==> src/rtl/sprite_pkg.sv <==
// rtl/sprite_pkg.sv - shared FSM encoding, mode/colour constants and clipping helper
package sprite_pkg;

  typedef enum logic [1:0] {
    ST_IDLE = 2'd0,
    ST_SCAN = 2'd1,
    ST_DONE = 2'd2
  } state_e;

  localparam logic MODE_BG   = 1'b0;
  localparam logic MODE_CHAR = 1'b1;

  localparam int DEF_SCREEN_W = 240;
  localparam int DEF_SCREEN_H = 120;

  localparam logic [2:0] COL_BLACK = 3'b000;
  localparam logic [2:0] COL_RED   = 3'b100;

  // Box counters cover sprites up to 16x16.
  localparam int CNT_W = 4;

  function automatic logic on_screen(input logic [8:0] sx, input logic [7:0] sy,
                                     input int sw, input int sh);
    return (int'(sx) < sw) && (int'(sy) < sh);
  endfunction

endpackage

==> src/rtl/box_scan_counter.sv <==
// rtl/box_scan_counter.sv - raster col/row counter over a W x H box, column fastest
module box_scan_counter
  import sprite_pkg::*;
#(
  parameter int SPRITE_W = 4,
  parameter int SPRITE_H = 4
) (
  input  logic             clock,
  input  logic             resetn,
  input  logic             clear,
  input  logic             enable,
  output logic [CNT_W-1:0] col,
  output logic [CNT_W-1:0] row,
  output logic             last
);

  logic [CNT_W-1:0] col_q, col_d;
  logic [CNT_W-1:0] row_q, row_d;
  logic             col_end;
  logic             row_end;

  assign col_end = (col_q == CNT_W'(SPRITE_W - 1));
  assign row_end = (row_q == CNT_W'(SPRITE_H - 1));

  always_comb begin
    col_d = col_q;
    row_d = row_q;
    if (clear) begin
      col_d = '0;
      row_d = '0;
    end else if (enable) begin
      if (col_end) begin
        col_d = '0;
        row_d = row_end ? '0 : row_q + 1'b1;
      end else begin
        col_d = col_q + 1'b1;
      end
    end
  end

  always_ff @(posedge clock or negedge resetn) begin
    if (!resetn) begin
      col_q <= '0;
      row_q <= '0;
    end else begin
      col_q <= col_d;
      row_q <= row_d;
    end
  end

  assign col  = col_q;
  assign row  = row_q;
  assign last = col_end && row_end;

endmodule

==> src/rtl/sprite_plotter.sv <==
// rtl/sprite_plotter.sv - scans a sprite box one pixel per clock into the VGA plot port
module sprite_plotter
  import sprite_pkg::*;
#(
  parameter int                             SPRITE_W    = 4,
  parameter int                             SPRITE_H    = 4,
  parameter logic [SPRITE_W*SPRITE_H-1:0]   SPRITE_MASK = 16'h6FF6,
  parameter int                             SCREEN_W    = DEF_SCREEN_W,
  parameter int                             SCREEN_H    = DEF_SCREEN_H
) (
  input  logic       clock,
  input  logic       resetn,
  input  logic       drawBG,
  input  logic       drawChar,
  input  logic [7:0] xIn,
  input  logic [6:0] yIn,
  input  logic [2:0] colorIn,
  output logic [7:0] x,
  output logic [6:0] y,
  output logic [2:0] colour,
  output logic       plot,
  output logic       busy,
  output logic       doneBG,
  output logic       doneChar
);

  localparam logic [255:0] MASK_FULL = 256'(SPRITE_MASK);

  state_e     state_q, state_d;
  logic       mode_q, mode_d;
  logic [7:0] base_x_q, base_x_d;
  logic [6:0] base_y_q, base_y_d;
  logic       scan_end_q, scan_end_d;
  logic [7:0] x_q, x_d;
  logic [6:0] y_q, y_d;
  logic [2:0] colour_q, colour_d;
  logic       plot_q, plot_d;
  logic       busy_q, busy_d;
  logic       done_bg_q, done_bg_d;
  logic       done_char_q, done_char_d;

  logic             cnt_clr, cnt_en, cnt_last;
  logic [CNT_W-1:0] cnt_col, cnt_row;

  logic       req;
  logic [7:0] pix_bx;
  logic [6:0] pix_by;
  logic       pix_mode;
  logic [8:0] sum_x;
  logic [7:0] sum_y;
  logic [7:0] mask_idx;
  logic       pix_plot;

  box_scan_counter #(.SPRITE_W(SPRITE_W), .SPRITE_H(SPRITE_H)) u_cnt (
    .clock  (clock),
    .resetn (resetn),
    .clear  (cnt_clr),
    .enable (cnt_en),
    .col    (cnt_col),
    .row    (cnt_row),
    .last   (cnt_last)
  );

  assign req = drawBG || drawChar;

  // The first pixel is emitted on the accepting edge, so IDLE uses the live inputs.
  always_comb begin
    pix_bx   = base_x_q;
    pix_by   = base_y_q;
    pix_mode = mode_q;
    if (state_q == ST_IDLE) begin
      pix_bx   = xIn;
      pix_by   = yIn;
      pix_mode = drawBG ? MODE_BG : MODE_CHAR;
    end
    sum_x    = {1'b0, pix_bx} + 9'(cnt_col);
    sum_y    = {1'b0, pix_by} + 8'(cnt_row);
    mask_idx = 8'(cnt_row) * 8'(SPRITE_W) + 8'(cnt_col);
    pix_plot = on_screen(sum_x, sum_y, SCREEN_W, SCREEN_H) &&
               ((pix_mode == MODE_BG) || MASK_FULL[mask_idx]);
  end

  always_comb begin
    state_d     = state_q;
    mode_d      = mode_q;
    base_x_d    = base_x_q;
    base_y_d    = base_y_q;
    scan_end_d  = scan_end_q;
    x_d         = x_q;
    y_d         = y_q;
    colour_d    = colour_q;
    plot_d      = 1'b0;
    busy_d      = busy_q;
    done_bg_d   = 1'b0;
    done_char_d = 1'b0;
    cnt_clr     = 1'b0;
    cnt_en      = 1'b0;
    case (state_q)
      ST_IDLE: begin
        busy_d = 1'b0;
        if (req) begin
          state_d    = ST_SCAN;
          mode_d     = pix_mode;
          base_x_d   = xIn;
          base_y_d   = yIn;
          colour_d   = colorIn;
          x_d        = sum_x[7:0];
          y_d        = sum_y[6:0];
          plot_d     = pix_plot;
          busy_d     = 1'b1;
          cnt_en     = 1'b1;
          scan_end_d = cnt_last;
        end
      end
      ST_SCAN: begin
        if (scan_end_q) begin
          state_d     = ST_DONE;
          done_bg_d   = (mode_q == MODE_BG);
          done_char_d = (mode_q == MODE_CHAR);
          scan_end_d  = 1'b0;
          cnt_clr     = 1'b1;
        end else begin
          x_d        = sum_x[7:0];
          y_d        = sum_y[6:0];
          plot_d     = pix_plot;
          cnt_en     = 1'b1;
          scan_end_d = cnt_last;
        end
      end
      ST_DONE: begin
        state_d = ST_IDLE;
        busy_d  = 1'b0;
        cnt_clr = 1'b1;
      end
      default: begin
        state_d = ST_IDLE;
        busy_d  = 1'b0;
        cnt_clr = 1'b1;
      end
    endcase
  end

  always_ff @(posedge clock or negedge resetn) begin
    if (!resetn) begin
      state_q     <= ST_IDLE;
      mode_q      <= MODE_BG;
      base_x_q    <= '0;
      base_y_q    <= '0;
      scan_end_q  <= 1'b0;
      x_q         <= '0;
      y_q         <= '0;
      colour_q    <= COL_BLACK;
      plot_q      <= 1'b0;
      busy_q      <= 1'b0;
      done_bg_q   <= 1'b0;
      done_char_q <= 1'b0;
    end else begin
      state_q     <= state_d;
      mode_q      <= mode_d;
      base_x_q    <= base_x_d;
      base_y_q    <= base_y_d;
      scan_end_q  <= scan_end_d;
      x_q         <= x_d;
      y_q         <= y_d;
      colour_q    <= colour_d;
      plot_q      <= plot_d;
      busy_q      <= busy_d;
      done_bg_q   <= done_bg_d;
      done_char_q <= done_char_d;
    end
  end

  assign x        = x_q;
  assign y        = y_q;
  assign colour   = colour_q;
  assign plot     = plot_q;
  assign busy     = busy_q;
  assign doneBG   = done_bg_q;
  assign doneChar = done_char_q;

endmodule

==> config.mk <==
export PLATFORM = ihp-sg13g2
export DESIGN_NAME = sprite_plotter
export DESIGN_NICKNAME = d
export VERILOG_FILES = /design/src/rtl/sprite_pkg.sv /design/src/rtl/box_scan_counter.sv /design/src/rtl/sprite_plotter.sv
export SDC_FILE = /design/constraint.sdc
export NUM_CORES = 1
export LEC_CHECK = 0
export ABC_CLOCK_PERIOD_IN_PS = 1960
export BUFFER_PORTS_ARGS = -buffer_cell sg13g2_buf_2
export CAP_MARGIN = 30
export CORE_MARGIN = 20
export CORE_UTILIZATION = 55
export DETAILED_ROUTE_END_ITERATION = 16
export PLACE_DENSITY = 0.85
export SKIP_LAST_GASP = 1
export SYNTH_ARGS = -nofsm -noshare
export SYNTH_HDL_FRONTEND = slang
export SYNTH_SLANG_ARGS = --single-unit
export TNS_END_PERCENT = 30
==> constraint.sdc <==
create_clock -name clock -period 1.96 [get_ports clock]
set_clock_uncertainty 0.05 [all_clocks]
set_input_delay 0.294 -clock clock [delete_from_list [all_inputs] [get_ports clock]]
set_output_delay 0.294 -clock clock [all_outputs]
set_load 0.02 [all_outputs]
==> metrics.yaml, run 1 <==
finish:
  antenna_cells: 0
  filler_cell_count: 474
  fin_cells: 387
  final_cell_mix: "dfrbpq_1 (49), buf_2 (43), nand2_1 (40)"
  final_common_cell: "dfrbpq_1"
  syn_to_final_growth_pct: 11.2
  finalCoreUtilization: 0.634
  drive_above_1_share: 0.160
  fin_area_um2: 5810
  nNetsFinal: 404
setup_path:
  worstSetupStartpointType: "flip-flop"
  cp_max_fo: 7
  required_ns: 2.01
  reg2reg_to: "y[5]$_DFFE_PN0P_"
  reg2reg_depth: 7
  path_class: "reg2reg"
  path_cells: "or2_1 > buf_1 > mux2_1 > a21o_1 > nand3_1 > a21o_1 > a221oi_1"
  path_common_cell: "a21o_1"
  worstPathArrival_ns: 1.80
  endpoint_kind: "flip-flop"
  cp_slowest_stage_delay_ns: 0.28
  r2r_slack_ns: 0.21
  critPathBufInv: 1
  crit_path_top_delay_cell: "nand3_1"
  cp_top_family: "compound AO/OA/AOI/OAI gates"
  r2r_start: "state_q[0]$_DFFE_PN0P_"
sta:
  slew_headroom: 0.831
  slew_violations: 0
  setup_slack_ns: 0.209
  worst_slew_pin_slew_ns: 0.423
  hold_violations: 0
  rsz0062_at_grt: "false"
  fin_crit_sh: 0.893
  fin_tns_setup_ns: 0
  min_period_ns: 1.75
  whs_ns: 0.183
  drv_fanout: 0
  fmax_mhz: 571
  finalSetupViolCount: 0
global_route:
  overflow: 0
  grtUsageTotal: 0.0713
  grt_pass1_wl_um: 15500
  antenna_found_initial: 0
  grt_pass1_vias: 2510
  grt_start_max_net_pins: 9
status:
  status: "completed"
route:
  drt-initial-drc-count: 152
  vias: 2486
  metal3_length_um: 4400
  drc: 0
  vias_per_cell: 6.42
  firstDrtPassIters: 4
  wire_per_inst_um: 25.1
  antenna_left: 0
  drt_wl_total_um: 9710
  metal4_length_um: 427
  wl_metal2_um: 4890
logic_synthesis:
  yosysUniqueCellTypes: 32
  ys_seq_elements: 49
  synth_warnings: 1
  synth_top_area_frac: 0.459
  netlist_instances: 320
  yosysSeqAreaShare: 0.459
  syn_avg_cell_area_um2: 16.3
  synth_top_area_cell: "dfrbpq_1"
  syn_area_um2: 5230
  synthTopCellsByArea: "dfrbpq_1 (46%), mux2_1 (9.0%), nand2_1 (5.6%)"
  syn_nets: 342
clock_tree:
  clk_pin_slew_worst_paths_ns: 0.06
  cts_setup_buffers: 0
  cts_made_buffers: 9
  clk_latency_ns: 0.23
  htreeDepth: 3
  cts_resized: 0
  root_buffer: "buf_4"
  clockBufferDepth: 2
  cts_tree: "done"
  cts-hold-fix-buffers: 0
  clkSinkCount: 49
min_path:
  min_path_cells: 3
  min_to: "base_y_q[2]$_DFFE_PN0P_"
  min_path_type: "in2reg"
  hp-start: "yIn[2]"
pwr:
  p_per_area_nw_per_um2: 534
  finalPower_mw: 3.11
  peakVddDrop_mv: 5.26
  p_leak_nw: 238
place:
  port_buffers: 43
  dp_slack_ns: 0.249
  dp_hpwl_um: 7650
  place_congestion: 0.521
  place_inst: 371
  postPlaceCellArea_um2: 5640
die:
  taps: 0
  die_y_um: 137
  start_util: 0.570
  io_pins: 44
  num_rows: 25
  core_um2: 9160
  die_w_um: 137
  die_area_um2: 18900
flow_run:
  cap_violations: 0
## area by class of cell
cell class                      instances  area, um^2  area share
Inverter                               20         109      0.0187
Timing Repair Buffer                   67         564      0.0971
Sequential cell                        49        2400       0.413
Clock inverter                          7        38.1     0.00655
Multi-Input combinational cell        235        2570       0.442
Clock buffer                            9         131      0.0225
## worst max path at each step
stage,start,to,cells past startpoint
2_1_floorplan,state_q[0]$_DFFE_PN0P_,x[6]$_DFFE_PN0P_,7
3_3_place_gp,state_q[0]$_DFFE_PN0P_,plot$_DFF_PN0_,9
4_1_cts,state_q[0]$_DFFE_PN0P_,y[5]$_DFFE_PN0P_,7
6_report,state_q[0]$_DFFE_PN0P_,y[5]$_DFFE_PN0P_,7
3_5_place_dp,state_q[0]$_DFFE_PN0P_,y[5]$_DFFE_PN0P_,7
5_1_grt,state_q[0]$_DFFE_PN0P_,y[5]$_DFFE_PN0P_,7
## state kept, by name, indices dropped and copies added (netlist names)
name	cells
base_x_q	8
x	8
base_y_q	7
y	7
u_cnt.col	4
u_cnt.row	4
colour	3
state_q	2
busy	1
doneBG	1
doneChar	1
mode_q	1
plot	1
scan_end_q	1
## cell families after synthesis
group,count (synthesis),synth area share
DFF,49,0.459
muxes,32,0.113
AOI/OAI and AO/OA,67,0.135
xor gates and xnor gates,16,0.0444
and+or+nand+nor,120,0.200
buffers and inverters,36,0.0489
## worst register-to-register path: cells and delay by family, from the launching register on
kind | cells | stage delay (ns)
buf+inv | 1 | 0.21
flops | 1 | 0.25
compound gates | 3 | 0.48
simple gates | 2 | 0.47
mux | 1 | 0.16
## per-layer routing
layer / global-route usage / share of wire / vias to the layer above
Metal3: 0.111 / 0.45 / 70
Metal4: 0 / 0.044 / 0
Metal2: 0.182 / 0.50 / 1132
Metal5: 0 / 0 / -
Metal1: - / - / 1284
## report_power, final
group          switching, mW  total (mW)  internal [mW]
Sequential             0.129        1.80           1.67
Clock                  0.225       0.405          0.180
Combinational          0.519       0.904          0.384
## synthesized netlist by cell type
master,n
a21o_1,8
a21oi_1,15
a221oi_1,11
a22oi_1,4
and2_1,10
and3_1,3
and4_1,1
buf_1,10
buf_2,4
buf_4,1
buf_8,1
dfrbpq_1,49
inv_1,20
mux2_1,26
mux2_2,6
nand2_1,40
nand2_2,1
nand2b_1,4
nand3_1,11
nand3b_1,3
nand4_1,7
nor2_1,22
nor2_2,2
nor2b_1,2
nor3_1,8
nor4_1,2
nor4_2,1
o21ai_1,29
or2_1,2
or4_1,1
xnor2_1,13
xor2_1,3
No activity file was read; power rests on OpenSTA's default activity.
==> inputs of run 2 (changes only) <==
--- a/config.mk
+++ b/config.mk
@@ -5,13 +5,13 @@
 export SDC_FILE = /design/constraint.sdc
 export NUM_CORES = 1
 export LEC_CHECK = 0
-export ABC_CLOCK_PERIOD_IN_PS = 1960
+export ABC_CLOCK_PERIOD_IN_PS = 1600
 export BUFFER_PORTS_ARGS = -buffer_cell sg13g2_buf_2
 export CAP_MARGIN = 30
 export CORE_MARGIN = 20
-export CORE_UTILIZATION = 55
+export CORE_UTILIZATION = 40
 export DETAILED_ROUTE_END_ITERATION = 16
-export PLACE_DENSITY = 0.85
+export PLACE_DENSITY = 0.69
 export SKIP_LAST_GASP = 1
 export SYNTH_ARGS = -nofsm -noshare
 export SYNTH_HDL_FRONTEND = slang
==> constraint.sdc (replaced) <==
create_clock -name clock -period 1.6 [get_ports clock]
set_clock_uncertainty 0.05 [all_clocks]
set_input_delay 0.24 -clock clock [delete_from_list [all_inputs] [get_ports clock]]
set_output_delay 0.24 -clock clock [all_outputs]
set_load 0.02 [all_outputs]
==> metrics.yaml, run 2 (synthesis gave the netlist of run 1 again) <==
clock_tree:
  clk_latency_ns: 0.23  # about the same
  root_buffer: "buf_4"
  clkSinkCount: 49  # unchanged
  htreeDepth: 3  # unchanged
  cts_tree: "done"
  cts_made_buffers: 9  # unchanged
  clockBufferDepth: 2  # unchanged
  clk_pin_slew_worst_paths_ns: 0.05  # about the same
global_route:
  grtUsageTotal: 0.0588  # -0.0124
  antenna_found_initial: 0  # unchanged
  overflow: 0  # unchanged
  grt_pass1_wl_um: 15900  # +3.0%
  grt_start_max_net_pins: 9  # unchanged
  grt_pass1_vias: 2601  # +3.6%
setup_path:
  path_common_cell: "buf_1"
  path_cells: "buf_1 > nor2_2 > buf_1 > mux2_1 > and3_1 > nor4_2 > buf_2 > o21ai_1 > a221oi_1"
  cp_slowest_stage_delay_ns: 0.18  # -0.10 ns
  cp_max_fo: 8  # +1
  crit_path_top_delay_cell: "dfrbpq_1"
  r2r_slack_ns: 0.09  # -0.11 ns
  required_ns: 1.64  # -0.37 ns
  path_class: "reg2reg"
  endpoint_kind: "flip-flop"
  worstSetupStartpointType: "flip-flop"
  worstPathArrival_ns: 1.55  # -0.25 ns
sta:
  finalSetupViolCount: 0  # unchanged
  rsz0062_at_grt: "false"
  fin_crit_sh: 0.941  # +0.0476
  fmax_mhz: 664  # +16%
  min_period_ns: 1.51  # -0.245 ns
  fin_tns_setup_ns: 0  # unchanged
  worst_slew_pin_slew_ns: 0.291  # -0.132 ns
  slew_violations: 0  # unchanged
  drv_fanout: 0  # unchanged
  slew_headroom: 0.884  # +0.0526
  hold_violations: 0  # unchanged
finish:
  antenna_cells: 0  # unchanged
  syn_to_final_growth_pct: 13.5
  final_common_cell: "dfrbpq_1"
  finalCoreUtilization: 0.476  # -0.159
  final_cell_mix: "dfrbpq_1 (49), buf_2 (47), nand2_1 (40)"
  nNetsFinal: 418  # +3.5%
  drive_above_1_share: 0.172  # +0.0119
  filler_cell_count: 740  # +56%
route:
  drc: 0  # unchanged
  wire_per_inst_um: 24.6  # -2.0%
  drt-initial-drc-count: 123  # -19%
  vias_per_cell: 6.14  # -4.5%
  vias: 2461  # -1.0%
  drt_wl_total_um: 9870  # +1.6%
  antenna_left: 0  # unchanged
  firstDrtPassIters: 4  # unchanged
flow_run:
  cap_violations: 0  # unchanged
pwr:
  seq_power_share: 0.581  # +0.002
  power.switching_mw: 1.05  # +20%
  p_sw_frac: 0.276  # -0.00462
  clkPwrFrac: 0.130  # about the same
  p_int_mw: 2.75  # +23%
  comb_power_share: 0.289  # -0.002
  p_leak_nw: 439  # +84%
  p_per_area_nw_per_um2: 640  # +20%
  peakVddDrop_mv: 6.29  # +20%
die:
  start_util: 0.419  # -0.151
  core_um2: 12500  # +36%
  io_pins: 44  # unchanged
  num_rows: 29  # +16%
  taps: 0  # unchanged
  die_y_um: 154  # +12%
  die_area_um2: 23800  # +26%
  die_w_um: 154  # +12%
place:
  place_congestion: 0.487  # -6.5%
  port_buffers: 43  # unchanged
  dp_hpwl_um: 7860  # +2.7%
min_path:
  min_path_type: "in2reg"
status:
  status: "completed"
==> run 2: cell count changes in the layout (fill, tap and decap cells not counted), sizes merged <==
cell,change
buf,+14
==> run 2: path summary, 6_finish.rpt <==
kind | start | endpoint | depth (start not counted)
min reg2reg | y[1]$_DFFE_PN0P_ | y[1]$_DFFE_PN0P_ | 2
min | xIn[1] | base_x_q[1]$_DFFE_PN0P_ | 3
min in group asynchronous | resetn | x[7]$_DFFE_PN0P_ | 1
max reg2reg | state_q[1]$_DFFE_PN0P_ | x[6]$_DFFE_PN0P_ | 9
max in group asynchronous | resetn | base_x_q[5]$_DFFE_PN0P_ | 3
max | state_q[1]$_DFFE_PN0P_ | x[6]$_DFFE_PN0P_ | 9
==> run 2: metrics by stage <==
step / total power [mW] / instance area, um^2 / hold WS, ns / setup WS, ns / std cells
5_1_grt: 4.01 / 5930 / 0.105 / 0.00106 / 401
4_1_cts: 3.82 / 5910 / 0.113 / 0.0273 / 398
6_report: 3.80 / 5930 / 0.125 / 0.0944 / 401
3_5_place_dp: 3.32 / 5740 / 0.225 / 0.00986 / 382
3_3_place_gp: 3.29 / 5740 / 0.222 / 0.104 / 382
2_1_floorplan: 2.96 / 5230 / 0.200 / 0.215 / 320
==> run 2: area by class of cell <==
| class | count | area [um^2] | share of cell area |
|---|---|---|---|
| flip-flops and latches | 49 | 2400 | 0.405 |
| clock inverters | 7 | 38.1 | 0.00642 |
| repair buffers | 81 | 680 | 0.115 |
| multi-input cells | 235 | 2570 | 0.434 |
| clock buffers | 9 | 131 | 0.0220 |
| inverters | 20 | 109 | 0.0183 |
==> run 2: metal layers <==
metal,part of all wire,track usage,vias up,routed length (um)
Metal3,0.47,0.0962,44,4610
Metal2,0.49,0.145,1104,4830
Metal1,-,-,1309,-
Metal5,0.0093,0,-,92
Metal4,0.034,0,4,334
==> run 2: what timing repair did <==
| action | CTS | global route |
|---|---|---|
| endpoints found under the setup margin | 1 | 6 |
| pin swaps | 0 | 2 |
| hold buffers | 0 | 0 |
| gates resized for setup | 1 | 3 |
| cloned | 0 | 0 |
| setup buffers | 0 | 3 |
==> run 2: worst max-delay path: cells and delay by family, from the launching register on <==
family	cells	cell delay [ns]
compound gates	2	0.23
buf+inv	3	0.37
flops	1	0.18
mux	1	0.17
simple gates	3	0.37
==> run 2: power by group through the flow <==
stage / sequential [mW] / combinational [mW] / clock [mW]
after floorplan: 2.25 / 0.704 / 0
after global placement: 2.22 / 1.07 / 0
after detailed placement: 2.23 / 1.09 / 0
after CTS: 2.21 / 1.10 / 0.512
after global routing: 2.24 / 1.22 / 0.553
final: 2.21 / 1.10 / 0.494
==> inputs of run 3 (changes only) <==
--- a/config.mk
+++ b/config.mk
@@ -12,6 +12,7 @@
 export CORE_UTILIZATION = 40
 export DETAILED_ROUTE_END_ITERATION = 16
 export PLACE_DENSITY = 0.69
+export REMOVE_ABC_BUFFERS = 1
 export SKIP_LAST_GASP = 1
 export SYNTH_ARGS = -nofsm -noshare
 export SYNTH_HDL_FRONTEND = slang
==> metrics.yaml, run 3 (synthesis gave the netlist of run 1 again) <==
status:
  status: "completed"
die:
  io_pins: 44  # unchanged
  die_area_um2: 23800  # unchanged
  taps: 0  # unchanged
  core_um2: 12500  # unchanged
  die_w_um: 154  # unchanged
  start_util: 0.419  # unchanged
  die_y_um: 154  # unchanged
  num_rows: 29  # unchanged
setup_path:
  required_ns: 1.64  # about the same
  endpoint_kind: "flip-flop"
  cp_top_family: "buffers and inverters"
  path_common_cell: "buf_1"
  cp_slowest_stage_delay_ns: 0.18  # about the same
  worstSetupStartpointType: "flip-flop"
  crit_path_top_delay_cell: "dfrbpq_1"
  worstPathArrival_ns: 1.53  # -0.02 ns
  reg2reg_depth: 9  # unchanged
  critPathBufInv: 3  # unchanged
  cp.depth: 9  # unchanged
  path_class: "reg2reg"
  path_cells: "buf_1 > nor2_2 > buf_1 > mux2_1 > and3_1 > nor4_2 > buf_2 > o21ai_1 > a221oi_1"
  cp_max_fo: 8  # unchanged
finish:
  drive_above_1_share: 0.177  # +0.00499
  final_cell_mix: "buf_2 (50), dfrbpq_1 (49), nand2_1 (40)"
  regArea_um2: 2400  # unchanged
  syn_to_final_growth_pct: 13.6  # about the same
  antenna_cells: 0  # unchanged
  multi_input_area_um2: 2570  # about the same
  filler_cell_count: 764  # +3.2%
  nNetsFinal: 418  # unchanged
  final_common_cell: "buf_2"
global_route:
  antenna_found_initial: 0  # unchanged
  grt_pass1_vias: 2503  # -3.8%
  overflow: 0  # unchanged
  grtUsageTotal: 0.0558  # -0.00305
  grt_start_max_net_pins: 9  # unchanged
  grt_pass1_wl_um: 15200  # -4.6%
clock_tree:
  clk_pin_slew_worst_paths_ns: 0.05  # about the same
  cts_tree: "done"
  cts-hold-fix-buffers: 0  # unchanged
  cts_made_buffers: 9  # unchanged
  clkSinkCount: 49  # unchanged
  htreeDepth: 3  # unchanged
  clk_latency_ns: 0.23  # about the same
  root_buffer: "buf_4"
  clockBufferDepth: 2  # unchanged
route:
  drt-initial-drc-count: 113  # -8.1%
  drc: 0  # unchanged
  antenna_left: 0  # unchanged
  firstDrtPassIters: 4  # unchanged
  vias_per_cell: 6.03  # -1.8%
  metal4_length_um: 272  # -19%
  wire_per_inst_um: 23.8  # -3.4%
  drt_wl_total_um: 9540  # -3.4%
  wl_metal2_um: 5260  # +8.9%
  metal3_length_um: 3980  # -14%
  routed.top_layer: "Metal5"
  vias: 2417  # -1.8%
place:
  port_buffers: 43  # unchanged
  dp_slack_ns: 0.0199  # +0.0100 ns
  dp_hpwl_um: 7520  # -4.4%
  place_congestion: 0.518  # +6.3%
pwr:
  p_per_area_nw_per_um2: 636  # -0.68%
  peakVddDrop_mv: 8.08  # +29%
  power.switching_mw: 1.03  # -1.8%
  p_leak_nw: 431  # -1.9%
  p_sw_frac: 0.273  # -0.00327
  p_int_mw: 2.74  # -0.16%
  clkPwrFrac: 0.131  # about the same
  comb_power_share: 0.284  # -0.005
  seq_power_share: 0.585  # +0.004
min_path:
  min_path_type: "in2reg"
  min_path_cells: 3  # unchanged
sta:
  drv_fanout: 0  # unchanged
  rsz0062_at_grt: "false"
  fin_crit_sh: 0.933  # -0.00802
  fmax_mhz: 670  # +0.86%
  slew_headroom: 0.898  # +0.0137
  hold_violations: 0  # unchanged
  whs_ns: 0.127  # +0.00177 ns
  slew_violations: 0  # unchanged
  setup_slack_ns: 0.107  # +0.0128 ns
  finalSetupViolCount: 0  # unchanged
  worst_slew_pin_slew_ns: 0.256  # -0.0345 ns
  min_period_ns: 1.49  # -0.0128 ns
flow_run:
  cap_violations: 0  # unchanged
run 3: cell count changes in the layout (fill, tap and decap cells not counted):
cell,previous run,this run
a21o_1,7,8
buf_2,47,50
buf_1,33,30
a21o_2,1,0
run 3: what timing repair did:
| item | CTS | global route |
|---|---|---|
| setup buffers | 0 | 5 |
| resized for setup | 0 | 2 |
| endpoints found under the setup margin | 0 | 9 |
run 3: worst register-to-register path, stage delays in order (launching register included):
cell and delay [ns]:
dfrbpq_1 0.18, buf_1 0.12, nor2_2 0.15, buf_1 0.11, mux2_1 0.17, and3_1 0.10, nor4_2 0.11, buf_2 0.14
o21ai_1 0.08, a221oi_1 0.14
run 3: power by group through the flow:
stage               sequential (mW)  clock [mW]  combinational [mW]
detailed placement             2.23           0                1.08
global route                   2.24       0.560                1.19
finish                         2.21       0.496                1.07
global placement               2.23           0                1.05
floorplan                      2.31           0               0.615
CTS                            2.21       0.512                1.08
run 3: cell type report:
type | count | area share
clock buffer | 9 | 0.0220
clock inverter | 7 | 0.00642
inverter | 20 | 0.0183
multi-input combinational | 235 | 0.433
sequential | 49 | 0.404
timing repair buffer | 81 | 0.116
run 3: final timing paths:
kind | from | to | slack (ns)
max | state_q[1]$_DFFE_PN0P_ | x[6]$_DFFE_PN0P_ | 0.11
min | yIn[2] | base_y_q[2]$_DFFE_PN0P_ | 0.13
max reg2reg | state_q[1]$_DFFE_PN0P_ | x[6]$_DFFE_PN0P_ | 0.11
min reg2reg | y[1]$_DFFE_PN0P_ | y[1]$_DFFE_PN0P_ | 0.24
max in group asynchronous | resetn | state_q[0]$_DFFE_PN0P_ | 0.89
min in group asynchronous | resetn | base_x_q[1]$_DFFE_PN0P_ | 0.18
run 3: routing by layer:
layer / track usage / up-vias
Metal5: 0 / -
Metal4: 0 / 2
Metal3: 0.0890 / 46
Metal2: 0.140 / 1053
Metal1: - / 1316
run 3: per-stage QoR:
step	utilization	total power, mW	setup TNS [ns]	instance area [um^2]	cells
3_5_place_dp	0.459	3.31	0	5720	380
6_report	0.476	3.78	0	5940	401
2_1_floorplan	-	2.93	-0.149	5080	304
3_3_place_gp	0.459	3.28	0	5720	380
4_1_cts	0.472	3.81	0	5890	396
5_1_grt	0.476	3.99	0	5940	401
